## src/rtl/iobuffer_fifo_ctrl.sv

```systemverilog
// Streaming FIFO controller around a 1-cycle registered-read dual-port RAM.
// Owns pointers and occupancy; a 2-entry output stage hides the RAM read latency.
module iobuffer_fifo_ctrl #(
  parameter int unsigned DEPTH = 256,
  parameter int unsigned WIDTH = 16,
  localparam int unsigned ABITS = $clog2(DEPTH)
) (
  input  logic             clock,
  input  logic             reset,
  input  logic             flush,
  input  logic [WIDTH-1:0] in_data,
  input  logic             in_valid,
  output logic             in_ready,
  output logic [WIDTH-1:0] out_data,
  output logic             out_valid,
  input  logic             out_ready,
  output logic [ABITS+1:0] level,
  output logic             empty,
  output logic             full,
  output logic [WIDTH-1:0] ram_din,
  output logic             ram_write_en,
  output logic [ABITS-1:0] ram_waddr,
  output logic [ABITS-1:0] ram_raddr,
  input  logic [WIDTH-1:0] ram_dout
);

  localparam int unsigned CW = ABITS + 1;
  localparam int unsigned LW = ABITS + 2;
  localparam logic [CW-1:0] DEPTH_CNT = CW'(DEPTH);

  logic [ABITS-1:0] wptr, wptr_nxt;
  logic [ABITS-1:0] rptr, rptr_nxt;
  logic [CW-1:0]    mem_count, mem_count_nxt;
  logic             rd_pend, rd_pend_nxt;
  logic             out_valid_nxt;
  logic             skid_valid, skid_valid_nxt;
  logic [WIDTH-1:0] out_data_nxt;
  logic [WIDTH-1:0] skid_data, skid_data_nxt;
  logic [LW-1:0]    level_nxt;
  logic [1:0]       stage_occ;
  logic             push, pop, rd_issue;

  assign in_ready     = !flush && (mem_count != DEPTH_CNT);
  assign full         = (mem_count == DEPTH_CNT);
  assign empty        = (level == '0);
  assign push         = in_valid && in_ready;
  assign pop          = out_valid && out_ready;
  assign ram_din      = in_data;
  assign ram_write_en = push;
  assign ram_waddr    = wptr;
  assign ram_raddr    = rptr;

  // Issue a read only if the output stage still has room after this cycle's pop.
  assign stage_occ = 2'(out_valid) + 2'(skid_valid) + 2'(rd_pend);
  assign rd_issue  = !flush && (mem_count != '0) && ((stage_occ - 2'(pop)) < 2'd2);

  always_comb begin
    wptr_nxt       = wptr;
    rptr_nxt       = rptr;
    mem_count_nxt  = mem_count;
    rd_pend_nxt    = 1'b0;
    out_valid_nxt  = out_valid;
    skid_valid_nxt = skid_valid;
    out_data_nxt   = out_data;
    skid_data_nxt  = skid_data;

    if (flush) begin
      wptr_nxt       = '0;
      rptr_nxt       = '0;
      mem_count_nxt  = '0;
      out_valid_nxt  = 1'b0;
      skid_valid_nxt = 1'b0;
    end else begin
      if (push)     wptr_nxt = wptr + ABITS'(1);
      if (rd_issue) rptr_nxt = rptr + ABITS'(1);
      case ({push, rd_issue})
        2'b10:   mem_count_nxt = mem_count + CW'(1);
        2'b01:   mem_count_nxt = mem_count - CW'(1);
        default: mem_count_nxt = mem_count;
      endcase
      rd_pend_nxt = rd_issue;

      // Output stage: skid drains into out first so ordering stays strict.
      if (pop && skid_valid) begin
        out_data_nxt = skid_data;
        if (rd_pend) skid_data_nxt  = ram_dout;
        else         skid_valid_nxt = 1'b0;
      end else if (!out_valid || pop) begin
        if (rd_pend) begin
          out_data_nxt  = ram_dout;
          out_valid_nxt = 1'b1;
        end else begin
          out_valid_nxt = 1'b0;
        end
      end else if (rd_pend) begin
        skid_data_nxt  = ram_dout;
        skid_valid_nxt = 1'b1;
      end
    end

    level_nxt = LW'(mem_count_nxt) + LW'(rd_pend_nxt) + LW'(out_valid_nxt) + LW'(skid_valid_nxt);
  end

  always_ff @(posedge clock or posedge reset) begin
    if (reset) begin
      wptr       <= '0;
      rptr       <= '0;
      mem_count  <= '0;
      rd_pend    <= 1'b0;
      out_valid  <= 1'b0;
      skid_valid <= 1'b0;
      out_data   <= '0;
      skid_data  <= '0;
      level      <= '0;
    end else begin
      wptr       <= wptr_nxt;
      rptr       <= rptr_nxt;
      mem_count  <= mem_count_nxt;
      rd_pend    <= rd_pend_nxt;
      out_valid  <= out_valid_nxt;
      skid_valid <= skid_valid_nxt;
      out_data   <= out_data_nxt;
      skid_data  <= skid_data_nxt;
      level      <= level_nxt;
    end
  end

endmodule

```

## config.mk

```make
export PLATFORM = ihp-sg13g2
export DESIGN_NAME = iobuffer_fifo_ctrl
export DESIGN_NICKNAME = d
export VERILOG_FILES = /design/src/rtl/iobuffer_fifo_ctrl.sv
export SDC_FILE = /design/constraint.sdc
export NUM_CORES = 1
export LEC_CHECK = 0
export CAP_MARGIN = 10
export CORE_UTILIZATION = 45
export CTS_BUF_LIST = sg13g2_buf_4 sg13g2_buf_8 sg13g2_buf_16
export DETAILED_ROUTE_END_ITERATION = 6
export DONT_BUFFER_PORTS = 1
export SYNTH_ARGS = -nofsm -noshare
export SYNTH_HDL_FRONTEND = slang
export SYNTH_SLANG_ARGS = --single-unit
```

## constraint.sdc

```tcl
create_clock -name clock -period 4 [get_ports clock]
set_input_delay 0.2 -clock clock [delete_from_list [all_inputs] [get_ports clock]]
set_output_delay 0.2 -clock clock [all_outputs]
set_load 0.02 [all_outputs]
```

==> results of run 1 <==
cell usage in the layout, fill, tap and decap left out, drive strengths merged, types with 8 or more instances in the layout:
cell / synthesis / final
xor2: 16 / 16
xnor2: 15 / 15
o21ai: 15 / 15
nor2: 32 / 32
a21oi: 12 / 12
nand4: 8 / 8
inv: 7 / 17
mux2: 49 / 49
dlygate4sd3: 0 / 20
buf: 30 / 41
nor4: 8 / 8
nand2: 15 / 15
dfrbpq: 70 / 70
nand3: 13 / 13
power groups by stage:
stage	combinational, mW	clock [mW]	sequential, mW
finish	0.561	0.862	1.44
detailed placement	0.538	0	1.46
global route	0.623	0.916	1.47
global placement	0.528	0	1.45
CTS	0.559	0.875	1.45
floorplan	0.489	0	1.41
cell type report:
class,count,share of cell area
flip-flops and latches,70,0.458
inverters,7,0.00508
clock buffers,17,0.0988
repair buffers,44,0.0668
multi-input cells,225,0.365
clock inverters,10,0.00726
per-stage QoR:
stage | cell area (um^2) | instances | hold slack [ns]
finish | 7500 | 373 | 0.0336
global route | 7500 | 373 | 0.0155
CTS | 7470 | 369 | 0.0255
detailed placement | 6340 | 322 | 0.271
floorplan | 6530 | 332 | 0.299
global placement | 6340 | 322 | 0.267
sequential cells by signal (all words and copies together), names as in the netlist:
| signal | cells |
|---|---|
| out_data | 16 |
| skid_data | 16 |
| level | 10 |
| mem_count | 9 |
| ram_raddr | 8 |
| ram_waddr | 8 |
| out_valid | 1 |
| rd_pend | 1 |
| skid_valid | 1 |
layer usage:
metal,track usage,up-vias
Metal2,0.167,1149
Metal4,0,0
Metal5,0,-
Metal1,-,1284
Metal3,0.107,60
timing repair:
item | 4_1_cts | 5_1_grt
setup buffers | 0 | 0
gates resized for setup | 0 | 0
hold buffers | 20 | 0
endpoints found under the hold margin | 68 | 0
endpoints found under the setup margin | 0 | 0
synth_stat cells:
cell / count / area [um^2]
xor2_1: 16 / 232
nor4_1: 6 / 65.3
nor4_2: 2 / 43.5
and2_1: 3 / 27.2
o21ai_1: 15 / 136
buf_1: 23 / 167
nand3_1: 13 / 118
or2_1: 3 / 27.2
nand2b_1: 5 / 45.4
dfrbpq_1: 70 / 3430
or3_1: 1 / 12.7
buf_8: 7 / 165
or4_2: 2 / 32.7
nor3_1: 6 / 54.4
a21oi_1: 12 / 109
nor2b_1: 1 / 9.07
or2_2: 1 / 10.9
a22oi_1: 1 / 10.8
a221oi_1: 5 / 72.6
nor2_1: 31 / 225
and3_1: 4 / 50.8
nand4_1: 8 / 87.1
nor2_2: 1 / 10.9
inv_1: 7 / 38.1
xnor2_1: 15 / 218
nor2b_2: 1 / 12.7
nand2_1: 15 / 109
or4_1: 2 / 29.0
a21o_1: 3 / 38.1
nand3b_1: 1 / 12.7
and4_2: 1 / 16.3
and3_2: 1 / 12.7
mux2_1: 49 / 889
nand2b_2: 1 / 14.5
critical path, stage by stage:
cell,delay (ns)
dlygate4sd3_1,0.34
buf_1,0.20
buf_1,0.19
buf_1,0.20
inv_1,0.19
a221oi_1,0.20
o21ai_1,0.19
or2_1,0.15
a221oi_1,0.36
nand4_1,0.24
xnor2_1,0.13
worst max path at each step:
stage | cells past startpoint | slack (ns) | to | from
finish | 11 | 1.74 | level[8]$_DFF_PP0_ | flush
global route | 11 | 1.55 | level[8]$_DFF_PP0_ | flush
CTS | 8 | 1.77 | level[8]$_DFF_PP0_ | flush
detailed placement | 8 | 1.83 | level[8]$_DFF_PP0_ | mem_count[2]$_DFF_PP0_
global placement | 8 | 1.95 | level[8]$_DFF_PP0_ | mem_count[2]$_DFF_PP0_
floorplan | 10 | 2.24 | level[8]$_DFF_PP0_ | mem_count[5]$_DFF_PP0_
logic make-up (layout without fill, tap and decap cells):
logic type	after synthesis	after routing
flip-flops	70	70
buffers and inverters	37	78
AND/OR/NAND/NOR	109	109
AO/OA/AOI/OAI	36	36
XOR/XNOR	31	31
multiplexers	49	49
==> run metrics, run 1 <==
Via Count=2493; 1st-pass router iterations=4; final worst slack=1.74 ns; Core Box Area=14100 um^2; Fin. Hold Viols=0; R2R Setup Slk=1.79 ns; maxcap violations=0; Util after Layout=0.533; min-delay src=out_ready; leak pwr=468 nW; largest net degree at the start of global routing=26; Slew Viols, Final=0; die area=24200 um^2; clk root buf=buf_4; Cell variety after synth=34; period utilisation layout=0.565; insertion delay to the later sink of the worst-skew pair=0.46 ns; sequential share of power=0.503; clock skew after layout=0.00736 ns; Sink Count=70; worst r2r src=mem_count[2]$_DFF_PP0_; GRT Overall Usage=0.0667; CP max FO=8; status=finished with violations; first-pass GRT wire length=17800 um; DRT Wirelength=11600 um; Final Power=2.87 mW; initial antenna violation count=0; Synth warnings=1; setup TNS=0 ns; Metal2 wire length=6090 um; Internal=2.15 mW; num tapcells=0; Hold Path Cell Cnt=3; placed wire-length estimate=8160 um; Yosys reg bits=70; Nets=402; Comb power frac=0.196; slew at the pin with the worst max-slew slack=0.453 ns; # setup viols final=0; Hold Path Sink=out_data[7]$_DFFE_PP0P_; max-fanout violation count=1; main combinational cell family by area after synthesis=simple AND/OR/NAND/NOR gates; fmax=442 MHz; PD cells=382 nW/um^2; Initial Util=0.465; DR top layer=Metal4; ANT cells=0; Register Area=3430 um^2; CTS buffer count=17; Rows=31; Clock power frac=0.301; Worst EP required=4.34 ns; Compound-Gate Fraction of Synth Area=0.0561; Detailed Route Iter0 Violations=85; IO Count=100; switching pwr=717 uW; Syn Nets=369; routability cong.=0.501; WL per Instance=31.2 um; port bufs=0; Multi-input gate area=2730 um^2; Final ANT Viol Nets=0; post-synthesis mux area share=0.136; Die Width=155 um; maximum VDD drop=6880 uV; simple-gate area share of the yosys netlist=0.157; RSZ-0062 raised after global routing=no; Crit. End Element=register; Metal3 routed WL=5250 um; fin crit period=2.26 ns; XOR/XNOR Fraction of Synth Area=0.0689; Cell Area, Synth=6530 um^2; Seq/Total Area, Yosys=0.525; Reg clk slew, reported paths=0.03 ns; Slew HR=0.819; RR Endpoint=level[8]$_DFF_PP0_; Clock Path Buffers=2; # fillers=729; CP startpoint kind=primary input; # DRC=0; Area Growth Syn to Fin=14.8%; hold crit path type=in2reg; total gr overflow=0; worst r2r path cells=8; Setup CP Type=in2reg; CTS tree=done; Critical Path AT=2.60 ns; Detail Route Metal4 WL=292 um; switching share of power=0.250; Gate Count Post-Synth=332; H-tree levels=4; vias in the first global route=2544; post-DR vias/cell=6.68; syn_area_per_cell=19.7 um^2; Setup WS pre-CTS=1.83 ns; Die H=155 um; share of cells above drive strength 1=0.0724; violated checks=fanout limit
Note: power is estimated with default switching activity, not from simulation.
==> run 2: changes to the inputs <==
clock period = 2 ns   (was 4 ns; I/O delays follow)
==> run 2 against run 1 <==
The run ends with hold timing, fanout limit unresolved. Clock power up 100%. Final area up 1.2%. Setup slack worse by 1.6 ns. Die area unchanged. Clock skew up 0.0018 ns. Sequential share of layout area down 0.54 points. Critical endpoint unchanged. Largest power group unchanged.
==> run metrics, run 2 (synthesis gave the netlist of run 1 again) <==
status=finished with violations (unchanged); violated checks=hold timing, fanout limit (was fanout limit); ANT cells=0 (unchanged); most used cell, CP=xnor2_1 (was buf_1); maxcap violations=0 (unchanged); Final Power=5.78 mW (was 2.87 mW); Metal2 Use GR=0.167 (about the same); setup TNS=0 ns (unchanged); CTS tree=done (unchanged); Detail Route Metal4 WL=163 um (was 292 um); Die H=155 um (unchanged); DRT Wirelength=11700 um (was 11600 um); post-DR vias/cell=6.43 (was 6.68); Slew HR=0.826 (was 0.819); Metal3 routed WL=5070 um (was 5250 um); Worst EP required=2.33 ns (was 4.34 ns); leak pwr=464 nW (was 468 nW); Critical Path AT=2.20 ns (was 2.60 ns); CP max FO=8 (unchanged); clock skew after layout=0.00911 ns (was 0.00736 ns); num tapcells=0 (unchanged); port bufs=0 (unchanged); insertion delay to the later sink of the worst-skew pair=0.45 ns (was 0.46 ns); CTS buffer count=17 (unchanged); IO Count=100 (unchanged); Design Area, Final=7580 um^2 (was 7500 um^2); Crit path largest cell delay=0.25 ns (was 0.36 ns); slew at the pin with the worst max-slew slack=0.435 ns (was 0.453 ns); dpl cell area=6410 um^2 (was 6340 um^2); placed wire-length estimate=8230 um (was 8160 um); Reg clk slew, reported paths=0.03 ns (about the same); top flop regs=out_data: 16 flops, skid_data: 16 flops, level: 10 flops (unchanged); Clock power frac=0.298 (was 0.301); max-fanout violation count=1 (unchanged); Setup CP Type=reg2reg (was in2reg); 1st-pass router iterations=4 (unchanged); Final ANT Viol Nets=0 (unchanged); Rows=31 (unchanged); Initial Util=0.465 (unchanged); sequential share of power=0.501 (was 0.503); switching share of power=0.250 (about the same); most common cell after layout, fill and taps aside=dfrbpq_1 (unchanged); fmax=535 MHz; share of cells above drive strength 1=0.0809 (was 0.0724); # DRC=0 (unchanged); PD cells=762 nW/um^2 (was 382 nW/um^2); fin crit period=1.87 ns; Internal=4.33 mW (was 2.15 mW); Core Box Area=14100 um^2 (unchanged); CP max stage cell=dfrbpq_1 (was a221oi_1); hold_ws=-0.0120 ns (was 0.0336 ns); Clock Path Buffers=2 (unchanged); # setup viols final=0 (unchanged); Metal3 GRT Util=0.108 (was 0.107); Metal4 usage=0 (unchanged); switching pwr=1.44 mW (was 717 uW); Nets=412 (was 402); largest net degree at the start of global routing=27 (was 26); period utilisation layout=0.935; WL per Instance=30.5 um (was 31.2 um); RSZ-0062 raised after global routing=no (unchanged); Crit. End Element=register (unchanged); initial antenna violation count=0 (unchanged); routability cong.=0.501 (about the same); Comb power frac=0.201 (was 0.196); Sink Count=70 (unchanged); gr busiest metal=Metal2 (unchanged); clk root buf=buf_4 (unchanged); Fin. Hold Viols=1 (was 0); die area=24200 um^2 (unchanged); hold crit path type=in2reg (unchanged); first-pass GRT wire length=18200 um (was 17800 um); Via Count=2462 (was 2493); GRT Overall Usage=0.0670 (was 0.0667); vias in the first global route=2609 (was 2544); H-tree levels=4 (unchanged); crit-path cells=nor4_2 > and3_1 > buf_1 > nor4_1 > a21oi_1 > xnor2_1 > and3_2 > nand4_1 > xnor2_1 (was dlygate4sd3_1 > buf_1 > buf_1 > buf_1 > inv_1 > a221oi_1 > o21ai_1 > or2_1 > a221oi_1 > nand4_1 > xnor2_1); Die Width=155 um (unchanged); total gr overflow=0 (unchanged); Detailed Route Iter0 Violations=144 (was 85); Slew Viols, Final=0 (unchanged); placed insts=330 (was 322); maximum VDD drop=8750 uV (was 6880 uV); Metal2 wire length=6470 um (was 6090 um); post-route insts no fill=383 (was 373); leading cell types in the layout, fill and taps excluded=dfrbpq_1, mux2_1, buf_1 (was dfrbpq_1, mux2_1, nor2_1); CP startpoint kind=register (was primary input); Area Growth Syn to Fin=16.1% (was 14.8%)
run 2: changes by cell type in the layout (fill, tap and decap cells not counted):
cell,before,now
buf_2,0,2
nand2b_1,5,4
nand2b_2,1,2
buf_1,24,32
nor3_1,6,5
nor3_2,0,1
run 2: critical path: cells and delay by family, from the launching register on:
family | cells | cell delay [ns]
AO/OA/AOI/OAI | 1 | 0.14
XOR/XNOR | 2 | 0.26
buffers and inverters | 1 | 0.22
flip-flops | 1 | 0.25
AND/OR/NAND/NOR | 5 | 0.89
run 2: layer usage:
layer / share of wire / vias up
Metal5: 0 / -
Metal4: 0.014 / 0
Metal3: 0.43 / 31
Metal2: 0.55 / 1126
Metal1: - / 1305
run 2: layout make-up:
type | count | area (um^2)
fillers | 730 | 6480
flip-flops and latches | 70 | 3430
multi-input cells | 225 | 2750
clock buffers | 17 | 740
repair buffers | 54 | 577
clock inverters | 10 | 54.4
inverters | 7 | 38.1
run 2: stage by stage:
stage | util | setup WS (ns)
4_1_cts | 0.535 | 0.146
5_1_grt | 0.539 | 0.00394
6_report | 0.539 | 0.130
3_3_place_gp | 0.456 | 0.213
2_1_floorplan | - | 0.243
3_5_place_dp | 0.456 | 0.149
run 2: power by group through the flow:
| stage | logic (mW) | clock network [mW] | registers (mW) |
|---|---|---|---|
| 6_report | 1.16 | 1.72 | 2.89 |
| 5_1_grt | 1.29 | 1.82 | 2.95 |
| 4_1_cts | 1.13 | 1.75 | 2.91 |
| 3_5_place_dp | 1.08 | 0 | 2.92 |
| 3_3_place_gp | 1.06 | 0 | 2.92 |
| 2_1_floorplan | 0.978 | 0 | 2.83 |
run 2: final timing paths:
| path | slack [ns] | startpoint | end | cells after the start |
|---|---|---|---|---|
| max | 0.13 | mem_count[2]$_DFF_PP0_ | level[8]$_DFF_PP0_ | 9 |
| min | -0.01 | flush | ram_raddr[0]$_DFFE_PP0P_ | 4 |
| max reg2reg | 0.13 | mem_count[2]$_DFF_PP0_ | level[8]$_DFF_PP0_ | 9 |
| min reg2reg | 0.32 | skid_data[4]$_DFFE_PP0P_ | skid_data[4]$_DFFE_PP0P_ | 1 |
| max in group asynchronous | 1.08 | reset | mem_count[4]$_DFF_PP0_ | 5 |
| min in group asynchronous | 0.27 | reset | ram_raddr[5]$_DFFE_PP0P_ | 2 |
run 2: repair_timing:
action	CTS	global route
hold endpoints to repair	69	0
setup endpoints to repair	0	3
gates resized for setup	0	2
setup buffers	0	2
hold buffers	20	0
==> run 3: changes to the inputs <==
CORE_ASPECT_RATIO = 1.1   (was unset)
CTS_BUF_LIST = unset   (was sg13g2_buf_4 sg13g2_buf_8 sg13g2_buf_16)
PLACE_DENSITY = 0.75   (was unset)
==> run 3 against run 2 <==
The flow finishes with violations (fanout limit). Clock skew down 0.0027 ns. Sequential power about the same. Maximum frequency up 0.51%. Via count up 5.0%. Largest cell class unchanged.
==> run metrics, run 3 (synthesis gave the netlist of run 1 again) <==
Clock Path Buffers=2 (unchanged); CP max stage cell=nor4_2 (was dfrbpq_1); placed insts=333 (was 330); die area=24200 um^2 (about the same); Detailed Route Iter0 Violations=172 (was 144); placed wire-length estimate=8460 um (was 8230 um); WL per Instance=30.7 um (was 30.5 um); post-DR vias/cell=6.66 (was 6.43); Fin. Hold Viols=0 (was 1); Critical Path AT=2.07 ns (was 2.20 ns); 1st-pass router iterations=4 (unchanged); max-fanout violation count=1 (unchanged); hold crit path type=in2async (was in2reg); Slew HR=0.836 (was 0.826); H-tree levels=4 (unchanged); post-route insts no fill=388 (was 383); insertion delay to the later sink of the worst-skew pair=0.34 ns (was 0.45 ns); routability cong.=0.488 (was 0.501); RR Endpoint=level[7]$_DFF_PP0_ (was level[8]$_DFF_PP0_); num tapcells=0 (unchanged); Slew Viols, Final=0 (unchanged); clock skew after layout=0.00645 ns (was 0.00911 ns); Reg clk slew, reported paths=0.03 ns (about the same); total gr overflow=0 (unchanged); Crit. End Element=register (unchanged); Initial Util=0.458 (was 0.465); most common cell after layout, fill and taps aside=dfrbpq_1 (unchanged); Die Width=150 um (was 155 um); # setup viols final=0 (unchanged); Setup CP Type=reg2reg (unchanged); violated checks=fanout limit (was hold timing, fanout limit); critical path buffer and inverter count=2 (was 1); DRT Wirelength=11900 um (was 11700 um); share of cells above drive strength 1=0.0773 (was 0.0809); port bufs=0 (unchanged); worst r2r src=mem_count[2]$_DFF_PP0_ (unchanged); IO Count=100 (unchanged); vias in the first global route=2636 (was 2609); hold_ws=0.0408 ns (was -0.0120 ns); Rows=33 (was 31); top flop regs=out_data: 16 flops, skid_data: 16 flops, level: 10 flops (unchanged); status=finished with violations (unchanged); R2R Setup Slk=0.14 ns (was 0.13 ns); fmax=537 MHz (was 535 MHz); Core Box Area=14300 um^2 (was 14100 um^2); Die H=161 um (was 155 um); GRT Overall Usage=0.0685 (was 0.0670); Via Count=2584 (was 2462); fin crit period=1.86 ns (was 1.87 ns); period utilisation layout=0.930 (was 0.935); initial antenna violation count=0 (unchanged); Final ANT Viol Nets=0 (unchanged); PD cells=703 nW/um^2 (was 762 nW/um^2); Nets=417 (was 412); CTS buffer count=17 (unchanged); leak pwr=486 nW (was 464 nW); leading cell types in the layout, fill and taps excluded=dfrbpq_1, mux2_1, buf_1 (unchanged); CTS tree=done (unchanged); crit-path cells=nor4_2 > and3_1 > nand2b_2 > a221oi_1 > xnor2_1 > a221oi_1 > buf_2 > buf_1 > nand3_1 > xnor2_1 (was nor4_2 > and3_1 > buf_1 > nor4_1 > a21oi_1 > xnor2_1 > and3_2 > nand4_1 > xnor2_1); Area Growth Syn to Fin=11.7% (was 16.1%); Crit path largest cell delay=0.27 ns (was 0.25 ns); maxcap violations=0 (unchanged); Final Power=5.13 mW (was 5.78 mW); CP max FO=8 (unchanged); delay-heaviest family, CP=simple AND/OR/NAND/NOR gates (unchanged); worst r2r path cells=10 (was 9); Sink Count=70 (unchanged); # DRC=0 (unchanged); CP startpoint kind=register (unchanged); maximum VDD drop=6480 uV (was 8750 uV); Worst EP required=2.21 ns (was 2.33 ns); slew at the pin with the worst max-slew slack=0.412 ns (was 0.435 ns); ANT cells=0 (unchanged); clk root buf=buf_4 (unchanged); first-pass GRT wire length=18300 um (was 18200 um); largest net degree at the start of global routing=22 (was 27)
==> run 3: changes by cell type in the layout (fill, tap and decap cells not counted) <==
cell           delta
buf_1             +4
buf_16           -16
buf_2             -1
buf_8            +16
dlygate4sd3_1     +2
nand2b_1          +1
nand2b_2          -1
nor4_1            -1
nor4_2            +1
==> run 3: metal layers <==
metal / wire [um] / global-route usage / part of all wire
Metal2: 6620 / 0.177 / 0.56
Metal3: 4860 / 0.103 / 0.41
Metal4: 440 / 0.00149 / 0.037
Metal5: 0 / 0 / 0
==> run 3: layout make-up <==
class / count / area, um^2
clock buffer: 17 / 392
clock inverter: 10 / 54.4
fill: 755 / 6960
inverter: 7 / 38.1
multi-input combinational: 225 / 2750
sequential: 70 / 3430
timing repair buffer: 59 / 630
==> run 3: worst max-delay path by stage <==
stage,start,to,slack [ns],cells past startpoint
after floorplan,mem_count[5]$_DFF_PP0_,level[8]$_DFF_PP0_,0.24,10
after global placement,mem_count[2]$_DFF_PP0_,level[8]$_DFF_PP0_,0.18,8
after detailed placement,mem_count[2]$_DFF_PP0_,level[8]$_DFF_PP0_,0.06,8
after CTS,mem_count[2]$_DFF_PP0_,level[8]$_DFF_PP0_,0.03,8
after global routing,mem_count[2]$_DFF_PP0_,level[8]$_DFF_PP0_,-0.01,9
final,mem_count[2]$_DFF_PP0_,level[7]$_DFF_PP0_,0.14,10
==> run 3: what timing repair did <==
action,CTS,global route
setup endpoints to repair,0,7
hold buffers,21,1
resized for setup,0,2
endpoints found under the hold margin,59,1
setup buffers,0,3
==> run 3: per-stage QoR <==
stage | worst slack (ns) | cell area, um^2 | utilization | TNS, ns
after detailed placement | 0.0560 | 6420 | 0.451 | 0
after global routing | -0.0121 | 7290 | 0.512 | -0.0121
after global placement | 0.178 | 6420 | 0.451 | 0
final | 0.140 | 7290 | 0.512 | 0
after floorplan | 0.243 | 6530 | - | 0
after CTS | 0.0272 | 7210 | 0.506 | 0
==> run 3: worst register-to-register path, stage by stage, from the launching register on <==
cell and delay (ns):
dfrbpq_1 0.26, nor4_2 0.27, and3_1 0.25, nand2b_2 0.13, a221oi_1 0.10, xnor2_1 0.16, a221oi_1 0.18, buf_2 0.13
buf_1 0.08, nand3_1 0.09, xnor2_1 0.11
==> run 3: where the power goes <==
part | switching [mW] | total, mW | internal [mW]
Combinational | 0.644 | 1.23 | 0.582
Clock | 0.392 | 1.01 | 0.618
Sequential | 0.365 | 2.89 | 2.53
